### src/rtl/clk_div_multi.sv
// clk_div_multi
//   Bank of NCH independent programmable clock dividers sharing one clock.
//   Each channel counts enabled cycles up to its divisor N and emits a
//   one-cycle tick every N cycles, plus a divided clock that is either a
//   50% square wave of period 2N (mode 0) or a copy of tick (mode 1).
//
// Parameters
//   NCH      number of channels (1..16)
//   CNT_W    width of each divisor and counter
//   DEF_DIV  divisor every channel holds after reset
//
// Ports
//   clk        system clock, all logic on the rising edge
//   rst        asynchronous active-high reset
//   en         global count enable (freezes counters and clk_out when low)
//   sync       synchronous restart of every channel (div/mode kept)
//   load       one-cycle write strobe for divisor and mode
//   load_ch    channel addressed by load; values >= NCH are ignored
//   load_div   new divisor N (0 turns the channel off)
//   load_mode  new mode: 0 = square wave, 1 = pulse
//   tick       registered one-cycle strobe per channel at terminal count
//   clk_out    registered divided clock per channel
module clk_div_multi #(
    parameter int          NCH     = 4,
    parameter int          CNT_W   = 32,
    parameter int unsigned DEF_DIV = 500000
) (
    input  logic             clk,
    input  logic             rst,
    input  logic             en,
    input  logic             sync,
    input  logic             load,
    input  logic [3:0]       load_ch,
    input  logic [CNT_W-1:0] load_div,
    input  logic             load_mode,
    output logic [NCH-1:0]   tick,
    output logic [NCH-1:0]   clk_out
);

    localparam logic [CNT_W-1:0] DIV_RST = CNT_W'(DEF_DIV);
    localparam logic [CNT_W-1:0] ONE     = CNT_W'(1);

    logic [CNT_W-1:0] div_q [NCH];
    logic [CNT_W-1:0] cnt_q [NCH];
    logic [NCH-1:0]   mode_q;

    logic [NCH-1:0]   wr;    // this channel is written on this edge
    logic [NCH-1:0]   clr;   // this channel is restarted on this edge
    logic [NCH-1:0]   term;  // counter sits at N-1

    // An out-of-range load_ch never matches any index, so such writes
    // simply fall on the floor.
    always_comb begin
        wr   = '0;
        clr  = '0;
        term = '0;
        for (int unsigned i = 0; i < NCH; i++) begin
            wr[i]   = load && (32'(load_ch) == i);
            // Clearing outranks terminal count; div==0 parks the channel.
            clr[i]  = wr[i] || sync || (div_q[i] == '0);
            term[i] = (cnt_q[i] == div_q[i] - ONE);
        end
    end

    always_ff @(posedge clk or posedge rst) begin
        if (rst) begin
            for (int unsigned i = 0; i < NCH; i++) begin
                div_q[i] <= DIV_RST;
                cnt_q[i] <= '0;
            end
            mode_q  <= '0;
            tick    <= '0;
            clk_out <= '0;
        end else begin
            for (int unsigned i = 0; i < NCH; i++) begin
                if (wr[i]) begin
                    div_q[i]  <= load_div;
                    mode_q[i] <= load_mode;
                end

                if (clr[i]) begin
                    cnt_q[i]   <= '0;
                    tick[i]    <= 1'b0;
                    clk_out[i] <= 1'b0;
                end else if (!en) begin
                    // Hold count and square wave; pulse-mode clk_out
                    // follows the forced-low tick.
                    tick[i] <= 1'b0;
                    if (mode_q[i]) begin
                        clk_out[i] <= 1'b0;
                    end
                end else if (term[i]) begin
                    cnt_q[i]   <= '0;
                    tick[i]    <= 1'b1;
                    clk_out[i] <= mode_q[i] ? 1'b1 : ~clk_out[i];
                end else begin
                    cnt_q[i] <= cnt_q[i] + ONE;
                    tick[i]  <= 1'b0;
                    if (mode_q[i]) begin
                        clk_out[i] <= 1'b0;
                    end
                end
            end
        end
    end

endmodule

### config.mk
export PLATFORM = asap7
export DESIGN_NAME = clk_div_multi
export DESIGN_NICKNAME = d
export VERILOG_FILES = /design/src/rtl/clk_div_multi.sv
export SDC_FILE = /design/constraint.sdc
export NUM_CORES = 1
export LEC_CHECK = 0
export ABC_AREA = 1
export BUFFER_PORTS_ARGS = -buffer_cell BUFx2_ASAP7_75t_R
export CAP_MARGIN = 30
export CELL_PAD_IN_SITES_DETAIL_PLACEMENT = 1
export CELL_PAD_IN_SITES_GLOBAL_PLACEMENT = 1
export CORE_ASPECT_RATIO = 1.75
export CORE_MARGIN = 2.5
export CORE_UTILIZATION = 50
export CORNER = TC
export DETAILED_ROUTE_END_ITERATION = 8
export PLACE_DENSITY_LB_ADDON = 0.1
export SETUP_SLACK_MARGIN = 30.0
export SKIP_CTS_REPAIR_TIMING = 1
export SLEW_MARGIN = 20
export SYNTH_ARGS = -nofsm -noshare
export SYNTH_HDL_FRONTEND = slang
export SYNTH_SLANG_ARGS = --single-unit
### constraint.sdc
# times in ps, capacitances in fF
create_clock -name clk -period 2550 [get_ports clk]
set_clock_uncertainty 10 [all_clocks]
set_input_delay 127.5 -clock clk [delete_from_list [all_inputs] [get_ports clk]]
set_output_delay 127.5 -clock clk [all_outputs]
set_load 2 [all_outputs]
---- After elaboration in Yosys (flattened, before gate mapping) ----
Index checks and enable logic that the tools add are counted.
storage, ports and cells
  register bits ........................... 268
  latch bits .............................. 0
  RAM bits ................................ 0
  bits in read-only memories .............. 0
  input bits .............................. 42
  output and inout bits ................... 8
  logic and storage cells ................. 98
  memories ................................ 0
cells by class
  $add $sub $neg .......................... 8
  $mul .................................... 0
  divide/modulo/power cells ............... 0
  $lt $le $gt $ge ......................... 0
  eq/ne operators ......................... 7
  shifts and indexed selects .............. 0
  multiplexer cells ....................... 44
  bitwise gates (word level) .............. 4
  reductions and logical operators ........ 21
operators by type and width
  cell                                                 number
  two-way mux 32 bit                                   12
  adder 32 x 1 -> 32 bit, second input constant        4
  equality test 32 bit                                 4
  logical NOT 32 bit                                   4
  subtractor 32 x 1 -> 32 bit, second input constant   4
  two-way mux 1 bit                                    32
  equality test 4 x 2 -> 1 bit, second input constant  2
  logical OR 1 bit                                     8
  nonzero test 2 bit                                   4
  equality test 4 x 1 -> 1 bit, second input constant  1
  logical AND 1 bit                                    4
  logical NOT 4 bit                                    1
  NOT 1 bit                                            4

---- Longest topological paths before layout ----
Gate-level depths: netlist of the first run.
  depth after elaboration ................. 5
  gate-level depth with buffers ........... 15
  mapped depth without buffers ............ 15

---- Least setup slack after synthesis of the first run ----
OpenSTA, ideal clock, no wires.
  kind .................................... in2reg
  start point ............................. in load_ch[0]
  end point ............................... reg cnt_q[34] (netlist name)
  setup time .............................. 18.8 ps
  arrival ................................. 428.3 ps
  required time ........................... 2,521.2 ps
  setup slack ............................. 2,092.8 ps
  stages .................................. 12
  buffers on the path ..................... 2
  path through ............................ BUFx2 -> INVx1 -> NAND2x1 -> NAND2x1 -> INVx1 -> OAI21x1 -> NOR2x1 -> BUFx2 -> NOR2x1 -> AND2x2 -> XOR2x2 -> OA21x2
on the way
  cells in the longest elaborated chain, start to end .. 5
  elaborated cells on any way between the ends .. 6
  those cells by class .................... eq/ne (1); mux (1); reduce/logical (4)
RTL lines
  item                                                      line  text
  from (decl)                                               33    input logic [3:0] load_ch,
  equality test 4 x 2 -> 1 bit *                            58    wr[i] = load && (32'(load_ch) == i);
  logical AND 1 bit *                                       58
  logical OR 1 bit * (2 in series)                          60    clr[i] = wr[i] || sync || (div_q[i] == '0);
  two-way mux 32 bit or nonzero test 2 bit (tied branches)  n/a
  to (signal, indexed assignment)                           97    cnt_q[i] <= cnt_q[i] + ONE;
  to (decl)                                                 44    logic [CNT_W-1:0] cnt_q [NCH];
Mark *: on every way between the ends. The rest lies on a longest branch, timed or not.
A chain may end at the register's enable or synchronous reset.

---- Worst setup path in the final report of the first run ----
  start point ............................. in load_ch[0]
  end point ............................... reg cnt_q[41] (netlist name)
Same word-level chain as after synthesis.

==> reports/qor.csv, run 1 <==
stage,metric,value,unit
pwr,Internal,0.000225,W
floorplan,initial core utilization,50.8,%
global_route,largest net degree at the start of global routing,63,
synthesis,Yosys reg bits,268,
layout,"Net count, final",2586,
pwr,Clk network pwr share,27.6,%
placement,PortBufs,49,
clocking,worst skew pair latency,92,ps
timing,Tmin final,688,ps
route,WL/cell,2.53,um
timing,Slew headroom,33.7,%
layout,"Area growth, synth to finish",8.67,%
synthesis,"count leader, synth",NAND2x1,
pwr,sw power,0.000140,W
setup_path,CP arrival,745,ps
setup_path,reg2reg end,cnt_q[95],
setup_path,crit-path leading delay family,buffers and inverters,
synthesis,Synth area leader,DFFASRHQNx1,
placement,Detailed Place HPWL,5.76,mm
pwr,Reg power frac,37.5,%
pwr,Worst IR Drop VDD,537,uV
global_route,total track usage,9.46,%
run_status,outcome,finished clean,
global_route,global-route track usage on M4,0.900,%
clocking,htree depth,1,
route,Post-DRT Antenna Nets,0,
pwr,Cell Pwr Density,1110,mW/mm^2
timing,final hold vios,0,
clocking,Root Driver,BUFx8,
synthesis,synth warn,1,
timing,final setup vio count,0,
global_route,grt M2 use,17.9,%
pwr,switch share,38.4,%
timing,post-route clock period utilization,27.0,%
global_route,vias in the first global route,19200,
floorplan,die area,886,um^2
clocking,CTS Buffer Depth,3,
setup_path,WP buf/inv,6,
layout,fraction of layout cells with a size suffix above 1,23.3,%
route,Vias,19800,
setup_path,reg2reg path depth,14,
global_route,M3 Resource Use GR,24.0,%
route,First-pass DRT Iterations,4,
setup_path,worst-path cell chain,BUFx2 > INVx1 > NAND2x1 > BUFx3 > NAND2x1 > INVx1 > OAI21x1 > NOR2x1 > BUFx3 > INVx1 > NAND2x1 > NOR2x1 > XOR2x2 > OA21x2,
global_route,GRT busiest layer,M3,
floorplan,# rows,119,
route,aggregate routed wire length,7.06,mm
route,Residual DRC,0,
synthesis,sequential fraction of the synthesis area,33.6,%
layout,Reg area,102,um^2
floorplan,Ports,50,
clocking,CTS sink count,268,
synthesis,fraction of registers with async set/reset,100,%
synthesis,Synth area leaders,"DFFASRHQNx1 34%, NAND2x1 11%, XOR2x2 11%",
synthesis,Cells after Synth,2251,
global_route,first-pass GRT wire length,10.7,mm
route,1st-iter DRT viols,280,
floorplan,core box area,595,um^2
setup_path,WP data required,2607,ps
pwr,Comb pwr share,34.8,%
clocking,cts bufs inserted,17,
global_route,global route overflow,0,
layout,multi-input logic area,186,um^2
setup_path,critical path endpoint category,flip-flop,
min_path,Hold WC Path Type,primary input to asynchronous set/reset pin,
setup_path,worst-path maximum fanout,55,
timing,worst slew pin tran,212,ps
layout,Fillers,4250,
clocking,CTS tree,done,
timing,RSZ-0062 raised after global routing,no,
synthesis,"Cell Area, Synth",303,um^2
floorplan,die width,23.6,um
timing,setup TNS,0,ps
setup_path,R2R Path Start,div_q[65],
layout,fin cells,2793,
route,DR vias/cell,7.08,
synthesis,synthesized area per cell,0.134,um^2
layout,Antenna Cells,0,
setup_path,crit path kind,primary input to flip-flop,
synthesis,Post-synth top cells,"382 x NAND2x1, 280 x NOR2x1, 268 x DFFASRHQNx1",
setup_path,CP peak stage delay,89,ps
clocking,clock-pin slew on the worst setup and hold paths,17,ps
run,maxcap violations,0,
placement,Final Wtd Congestion,0.598,
synthesis,ys flop type,DFFASRHQNx1,
setup_path,r2r setup slk,1955,ps
timing,FMAX,1450,MHz
synthesis,Synth top area share,33.6,%
synthesis,Cell variety after synth,35,
setup_path,Critical-path top delay cell,INVx1,
setup_path,startpoint class of the critical path,primary input,
floorplan,Die H,37.5,um
placement,DP Cell Count,2762,
pwr,LEAKAGE,227,nW
timing,"Slew Viols, Final",0,
-- final cells by class --
type                    instances  share of cell area, %
inverters                     231                   3.10
flip-flops and latches        268                   30.9
clock buffers                  24                   1.87
well taps                     238                   2.11
repair buffers                 69                   1.74
multi-input cells            1689                   56.4
clock inverters                 6                  0.284
tie cells                     268                   3.57
-- sequential cells by signal (all words and copies together) (netlist names) --
signal / cells
clk_out: 4
cnt_q: 128
div_q: 128
mode_q: 4
tick: 4
-- worst max-delay path by stage --
stage | slack (ps) | cells past startpoint | endpoint | startpoint
after floorplan | 1349 | 1 | div_q[101] | rst
final | 1862 | 14 | cnt_q[41] | load_ch[0]
after global placement | 1793 | 14 | cnt_q[41] | load_ch[0]
after detailed placement | 1785 | 14 | cnt_q[41] | load_ch[0]
after CTS | 1877 | 15 | cnt_q[62] | load_ch[0]
after global routing | 1846 | 15 | cnt_q[62] | load_ch[0]
-- power by group through the flow --
stage | Sequential [W] | Clock (W) | Combinational, W
2_1_floorplan | 0.000134 | 0 | 0.000116
3_5_place_dp | 0.000139 | 0 | 0.000127
6_report | 0.000137 | 0.000101 | 0.000127
5_1_grt | 0.000138 | 0.000105 | 0.000133
3_3_place_gp | 0.000139 | 0 | 0.000124
4_1_cts | 0.000137 | 0.000102 | 0.000127
-- per-stage QoR --
stage / util, % / power, W / setup WS, ps / instance area [um^2] / hold slack (ps)
2_1_floorplan: - / 0.000250 / 1349 / 314 / 57.0
3_3_place_gp: 53.9 / 0.000263 / 1793 / 321 / 60.9
3_5_place_dp: 54.0 / 0.000266 / 1785 / 321 / 61.5
4_1_cts: 55.2 / 0.000366 / 1877 / 328 / 57.1
5_1_grt: 55.2 / 0.000377 / 1846 / 329 / 55.1
6_report: 55.2 / 0.000365 / 1862 / 329 / 58.1
-- routing by layer --
metal	wire length (um)	vias to the layer above
M7	0	-
M6	0	0
M5	227	2
M4	279	99
M3	4220	665
M2	2330	11500
M1	-	7504
-- layout by cell type, fill, tap and decap left out, drive strengths merged --
master	instances
OAI21	55
OA21	126
AO21	71
INV	236
BUF	93
XOR2	203
OAI22	1
AOI211	2
NOR3	42
XNOR2	75
AND4	23
CKINVDC	1
TIEHI	268
DFFASRHQN	268
AOI21	99
OR3	27
NAND2	407
AND5	7
NAND3	56
AO22	4
AND2	38
AND3	120
OR5	7
OR2	15
OR4	16
NOR2	295
-- cell families (layout without fill, tap and decap cells) --
group / Yosys count / count (layout) / synth area share, %
buf+inv: 293 / 330 / 5.09
other cells: 1 / 268 / 0.0145
flops: 268 / 268 / 33.6
xor+xnor: 278 / 278 / 14.8
simple gates: 1053 / 1053 / 34.0
compound gates: 358 / 358 / 12.6
Power figures use the tool's default switching activity.
==> run 2, diff against run 1 <==
--- a/config.mk
+++ b/config.mk
@@ -5,14 +5,14 @@
 export SDC_FILE = /design/constraint.sdc
 export NUM_CORES = 1
 export LEC_CHECK = 0
-export ABC_AREA = 1
+export ABC_AREA = 0
 export BUFFER_PORTS_ARGS = -buffer_cell BUFx2_ASAP7_75t_R
 export CAP_MARGIN = 30
 export CELL_PAD_IN_SITES_DETAIL_PLACEMENT = 1
 export CELL_PAD_IN_SITES_GLOBAL_PLACEMENT = 1
 export CORE_ASPECT_RATIO = 1.75
 export CORE_MARGIN = 2.5
-export CORE_UTILIZATION = 50
+export CORE_UTILIZATION = 47
 export CORNER = TC
 export DETAILED_ROUTE_END_ITERATION = 8
 export PLACE_DENSITY_LB_ADDON = 0.1
==> constraint.sdc (replaced) <==
# times in ps, capacitances in fF
create_clock -name clk -period 630 [get_ports clk]
set_clock_uncertainty 10 [all_clocks]
set_input_delay 31.5 -clock clk [delete_from_list [all_inputs] [get_ports clk]]
set_output_delay 31.5 -clock clk [all_outputs]
set_load 2 [all_outputs]
==> run 2 against run 1 <==
  * Cell count shrank 14%
  * Power grew to 3.6 times the previous value
  * Design area shrank 11%
  * Worst setup slack lost 1800 ps
  * Core utilization shrank 0.98 points
  * First-iteration DRC count grew 19%
  * Sequential share of layout area grew 4.0 points
  * Worst hold slack lost 56 ps
  * Global-route usage is essentially flat
  * Register-to-register slack lost 1900 ps
  * Flip-flop and latch count is the same
  * Die area shrank 8.1%
==> reports/qor.csv, run 2 <==
stage,metric,value,unit,change
setup_path,reg2reg path depth,10,,-4
min_path,worst min-delay path startpoint,load_div[13],,
layout,fraction of layout cells with a size suffix above 1,36.3,%,+13 points
timing,Tmin final,562,ps,
pwr,Cell Pwr Density,4500,mW/mm^2,+310%
layout,most frequent cells in the layout,"268 x DFFASRHQNx1, 268 x TIEHIx1, 186 x NAND2x1",,
pwr,Worst IR Drop VDD,2280,uV,+330%
synthesis,synth warn,1,,unchanged
route,1st-iter DRT viols,332,,+19%
clocking,CTS tree,done,,
synthesis,"count leader, synth",DFFASRHQNx1,,
setup_path,worst-path maximum fanout,13,,-76%
floorplan,# rows,113,,-5.0%
route,aggregate routed wire length,6.82,mm,-3.4%
layout,Largest regs,"cnt_q (128), div_q (128)",,
route,Residual DRC,0,,unchanged
synthesis,Cell variety after synth,35,,unchanged
timing,RSZ-0062 raised after global routing,no,,
synthesis,Cells after Synth,1770,,-21%
route,Post-DRT Antenna Nets,0,,unchanged
floorplan,initial core utilization,47.8,%,-3.0 points
timing,post-route clock period utilization,89.2,%,
clocking,htree depth,1,,unchanged
min_path,hold endpoint,div_q[77],,
run,maxcap violations,0,,unchanged
route,DR vias/cell,7.63,,+7.8%
route,M3 Routed Length,4.10,mm,-3.1%
synthesis,"Cell Area, Synth",257,um^2,-15%
pwr,LEAKAGE,215,nW,-5.1%
synthesis,sequential fraction of the synthesis area,39.6,%,+6.0 points
setup_path,r2r setup slk,68,ps,-1887 ps
synthesis,Synth area leaders,"DFFASRHQNx1 40%, XNOR2x2 8.9%, NAND2x1 6.3%",,
timing,final hold vios,0,,unchanged
setup_path,crit path kind,flip-flop to flip-flop,,
layout,Fillers,3715,,-13%
global_route,vias in the first global route,16900,,-12%
placement,Final Wtd Congestion,0.647,,+8.3%
setup_path,critical path endpoint category,flip-flop,,
layout,fin cells,2412,,-14%
clocking,CTS Buffer Depth,3,,unchanged
floorplan,die width,22.7,um,-3.9%
timing,final setup vio count,0,,unchanged
floorplan,core box area,537,um^2,-9.7%
clocking,clock-pin slew on the worst setup and hold paths,18,ps,about the same
timing,Slew headroom,25.4,%,-8.3 points
synthesis,ys flop type,DFFASRHQNx1,,
global_route,first-pass GRT wire length,9.75,mm,-8.8%
global_route,total track usage,9.46,%,about the same
synthesis,Yosys reg bits,268,,unchanged
placement,PortBufs,49,,unchanged
synthesis,Synth top area share,39.6,%,+6.0 points
route,Vias,18400,,-6.9%
floorplan,die area,814,um^2,-8.1%
global_route,global route overflow,0,,unchanged
route,M2 wire length,1.95,mm,-17%
timing,worst slew pin tran,239,ps,+26.5 ps
global_route,largest net degree at the start of global routing,122,,+94%
route,WL/cell,2.83,um,+12%
min_path,Hold WC Path Type,primary input to flip-flop,,
clocking,Root Driver,BUFx8,,
synthesis,synthesized area per cell,0.145,um^2,+7.9%
setup_path,R2R Path Start,div_q[1],,
route,routed wl M4,359,um,+29%
placement,DP Cell Count,2260,,-18%
run_status,outcome,finished clean,,
placement,dpl ws,80.0,ps,-1705 ps
synthesis,Synth area leader,DFFASRHQNx1,,
setup_path,CP arrival,631,ps,-114 ps
clocking,cts bufs inserted,16,,-1
timing,post-route setup slack,68.2,ps,-1793 ps
synthesis,fraction of registers with async set/reset,100,%,unchanged
timing,"Slew Viols, Final",0,,unchanged
clocking,CTS sink count,268,,unchanged
route,First-pass DRT Iterations,4,,unchanged
layout,"Area growth, synth to finish",13.5,%,
placement,Detailed Place HPWL,5.26,mm,-8.7%
layout,"Net count, final",2218,,-14%
floorplan,Die H,35.9,um,-4.3%
timing,FMAX,1780,MHz,
timing,setup TNS,0,ps,unchanged
setup_path,reg2reg end,cnt_q[26],,
setup_path,WP data required,699,ps,-1907 ps
setup_path,startpoint class of the critical path,flip-flop,,
floorplan,Ports,50,,unchanged
min_path,number of cells on the worst hold path,4,,
synthesis,Post-synth top cells,"268 x DFFASRHQNx1, 186 x NAND2x1, 151 x OA21x2",,
clocking,worst skew pair latency,90,ps,about the same
layout,Antenna Cells,0,,unchanged
[run 2: layout make-up]
cell class	instances	area (um^2)	share of cell area, %
well taps	226	6.59	2.26
inverters	102	4.56	1.57
flip-flops and latches	268	102	34.9
tie cells	268	11.7	4.02
repair buffers	195	15.3	5.24
clock buffers	19	5.37	1.84
clock inverters	9	1.31	0.450
multi-input cells	1325	145	49.8
[run 2: routing by layer]
metal  global-route usage, %  share of wire (%)
M2                      15.8                 29
M3                      24.1                 60
M4                      1.05                5.3
M5                      3.78                6.0
M6                         0                  0
M7                     0.169               0.21
[run 2: worst max-delay path: stages, from the launching register on]
cell and delay [ps]:
DFFASRHQNx1 78, AND4x1 71, AND2x2 55, AND4x1 41
XNOR2x2 36, OR5x1 46, OR5x1 47, OR4x1 65
AO21x1 35, BUFx3 29, AND2x2 28
[run 2: cells by family after synthesis]
family | Yosys count | synth area share (%)
buffers and inverters | 176 | 3.90
AO/OA/AOI/OAI | 309 | 13.0
other | 1 | 0.0170
XOR/XNOR | 234 | 14.6
flip-flops | 268 | 39.6
AND/OR/NAND/NOR | 782 | 28.9
[run 2: where the power goes]
group	switching (W)	leakage, nW	total [W]	internal (W)
registers	0.000102	44.6	0.000550	0.000448
clock network	0.000194	9.50	0.000383	0.000188
logic	0.000161	161	0.000379	0.000217
total	0.000458	215	0.00131	0.000853
[run 2: worst max-delay path by stage]
stage	from	end	slack [ps]	cells past startpoint
after detailed placement	div_q[1]	cnt_q[7]	80	9
final	div_q[1]	cnt_q[26]	68	10
after floorplan	rst	div_q[101]	55	1
after global routing	div_q[1]	cnt_q[7]	58	9
after global placement	div_q[1]	cnt_q[5]	84	9
after CTS	div_q[1]	cnt_q[5]	73	9
[run 2: through the flow]
stage	hold WS (ps)	utilization, %	power (W)	cell area (um^2)
floorplan	32.2	-	0.000853	268
detailed placement	57.0	51.3	0.000912	275
global route	0.587	54.3	0.00135	291
finish	1.81	54.3	0.00131	291
global placement	53.9	51.3	0.000906	275
CTS	-43.1	52.5	0.00129	282
==> run 3, diff against run 2 <==
--- a/config.mk
+++ b/config.mk
@@ -16,6 +16,7 @@
 export CORNER = TC
 export DETAILED_ROUTE_END_ITERATION = 8
 export PLACE_DENSITY_LB_ADDON = 0.1
+export RECOVER_POWER = 25
 export SETUP_SLACK_MARGIN = 30.0
 export SKIP_CTS_REPAIR_TIMING = 1
 export SLEW_MARGIN = 20
==> run 3 against run 2 <==
  * Power about the same
  * Register-to-register slack about the same
  * Worst setup slack about the same
  * Die area unchanged
  * Flip-flop and latch count unchanged
  * Highest routed layer unchanged
==> reports/qor.csv, run 3 (synthesized netlist as in run 2, its figures left out) <==
stage,metric,value,unit,change
pwr,Worst IR Drop VDD,2280,uV,unchanged
clocking,CTS Buffer Depth,3,,unchanged
setup_path,startpoint class of the critical path,flip-flop,,
floorplan,# rows,113,,unchanged
route,WL/cell,2.83,um,unchanged
pwr,switch share,34.9,%,about the same
layout,fin cells,2412,,unchanged
timing,"Slew Viols, Final",0,,unchanged
setup_path,r2r setup slk,68,ps,about the same
timing,RSZ-0062 raised after global routing,no,,
layout,final core utilization,54.3,%,about the same
route,First-pass DRT Iterations,4,,unchanged
setup_path,CP arrival,631,ps,about the same
timing,FMAX,1780,MHz,unchanged
floorplan,die area,814,um^2,unchanged
layout,Final Cell Area,291,um^2,about the same
timing,Tmin final,562,ps,-0.000100 ps
timing,Slew headroom,25.4,%,unchanged
timing,worst slew pin tran,239,ps,unchanged
global_route,first-pass GRT wire length,9.75,mm,unchanged
setup_path,WP data required,699,ps,about the same
clocking,Root Driver,BUFx8,,
placement,placed cell area,275,um^2,unchanged
setup_path,reg2reg path depth,10,,unchanged
global_route,largest net degree at the start of global routing,122,,unchanged
layout,most frequent cells in the layout,"268 x DFFASRHQNx1, 268 x TIEHIx1, 186 x NAND2x1",,
floorplan,Die H,35.9,um,unchanged
layout,"Area growth, synth to finish",13.5,%,about the same
min_path,number of cells on the worst hold path,4,,unchanged
run_status,outcome,finished clean,,
route,Residual DRC,0,,unchanged
pwr,overall power,0.00131,W,about the same
global_route,vias in the first global route,16900,,unchanged
pwr,Comb pwr share,28.9,%,about the same
floorplan,core box area,537,um^2,unchanged
timing,final setup vio count,0,,unchanged
layout,Antenna Cells,0,,unchanged
clocking,clock-pin slew on the worst setup and hold paths,18,ps,about the same
pwr,sw power,0.000458,W,about the same
run,maxcap violations,0,,unchanged
min_path,worst min-delay path startpoint,load_div[13],,
placement,PortBufs,49,,unchanged
timing,setup TNS,0,ps,unchanged
min_path,hold endpoint,div_q[77],,
clocking,cts bufs inserted,16,,unchanged
global_route,global route overflow,0,,unchanged
route,aggregate routed wire length,6.82,mm,unchanged
min_path,Hold WC Path Type,primary input to flip-flop,,
layout,"Net count, final",2218,,unchanged
clocking,CTS sink count,268,,unchanged
pwr,LEAKAGE,215,nW,about the same
setup_path,crit path kind,flip-flop to flip-flop,,
floorplan,die width,22.7,um,unchanged
pwr,Clk network pwr share,29.2,%,about the same
floorplan,Ports,50,,unchanged
route,Post-DRT Antenna Nets,0,,unchanged
global_route,total track usage,9.46,%,unchanged
clocking,htree depth,1,,unchanged
clocking,CTS tree,done,,
clocking,worst skew pair latency,90,ps,about the same
route,1st-iter DRT viols,332,,unchanged
setup_path,worst-path maximum fanout,13,,unchanged
setup_path,reg2reg end,cnt_q[26],,
layout,Largest regs,"cnt_q (128), div_q (128)",,
setup_path,CP Launch Point,div_q[1],,
timing,final hold vios,0,,unchanged
setup_path,R2R Path Start,div_q[1],,
placement,Final Wtd Congestion,0.647,,unchanged
route,DR vias/cell,7.63,,about the same
layout,fraction of layout cells with a size suffix above 1,36.3,%,unchanged
placement,Detailed Place HPWL,5.26,mm,unchanged
setup_path,critical path endpoint category,flip-flop,,
floorplan,initial core utilization,47.8,%,unchanged
pwr,Reg power frac,42.0,%,about the same
pwr,Internal,0.000853,W,about the same
route,Vias,18400,,+0.011%
pwr,Cell Pwr Density,4500,mW/mm^2,about the same
placement,DP Cell Count,2260,,unchanged
timing,post-route clock period utilization,89.2,%,about the same
-- run 3: cell types whose count changed in the layout (fill, tap and decap cells not counted) --
cell	delta
BUFx2	+2
BUFx3	-2
-- run 3: critical path, stage by stage, from the launching register on --
cell and delay, ps:
DFFASRHQNx1 78, AND4x1 71, AND2x2 55, AND4x1 41
XNOR2x2 36, OR5x1 46, OR5x1 47, OR4x1 65
AO21x1 35, BUFx3 29, AND2x2 28
-- run 3: through the flow --
stage	hold WS (ps)	setup slack (ps)
finish	1.81	68.2
CTS	-43.1	73.3
floorplan	32.2	54.9
global route	0.587	58.1
detailed placement	57.0	80.0
global placement	53.9	83.7
-- run 3: worst max path at each step --
stage          cells after the start  slack, ps    endpoint
2_1_floorplan                      1         55  div_q[101]
3_3_place_gp                       9         84    cnt_q[5]
3_5_place_dp                       9         80    cnt_q[7]
4_1_cts                            9         73    cnt_q[5]
5_1_grt                            9         58    cnt_q[7]
6_report                          10         68   cnt_q[26]
-- run 3: power groups by stage --
| stage | combinational (W) | sequential, W | clock [W] |
|---|---|---|---|
| 6_report | 0.000378 | 0.000550 | 0.000383 |
| 5_1_grt | 0.000393 | 0.000555 | 0.000399 |
| 4_1_cts | 0.000355 | 0.000550 | 0.000385 |
| 3_5_place_dp | 0.000354 | 0.000559 | 0 |
| 3_3_place_gp | 0.000349 | 0.000557 | 0 |
| 2_1_floorplan | 0.000327 | 0.000526 | 0 |
-- run 3: final cells by class --
class                      count  area [um^2]
multi-input combinational   1325          145
tie                          268         11.7
tap                          226         6.59
timing repair buffer         195         15.2
clock buffer                  19         5.37
clock inverter                 9         1.31
fill                        3717          246
sequential                   268          102
inverter                     102         4.56
-- run 3: per-layer routing --
metal | routed length, um | up-vias | GRT usage, %
M1 | - | 6699 | -
M5 | 406 | 2 | 3.78
M4 | 359 | 177 | 1.05
M2 | 1950 | 10800 | 15.8
M6 | 0 | 2 | 0
M7 | 14 | - | 0.169
M3 | 4100 | 745 | 24.1
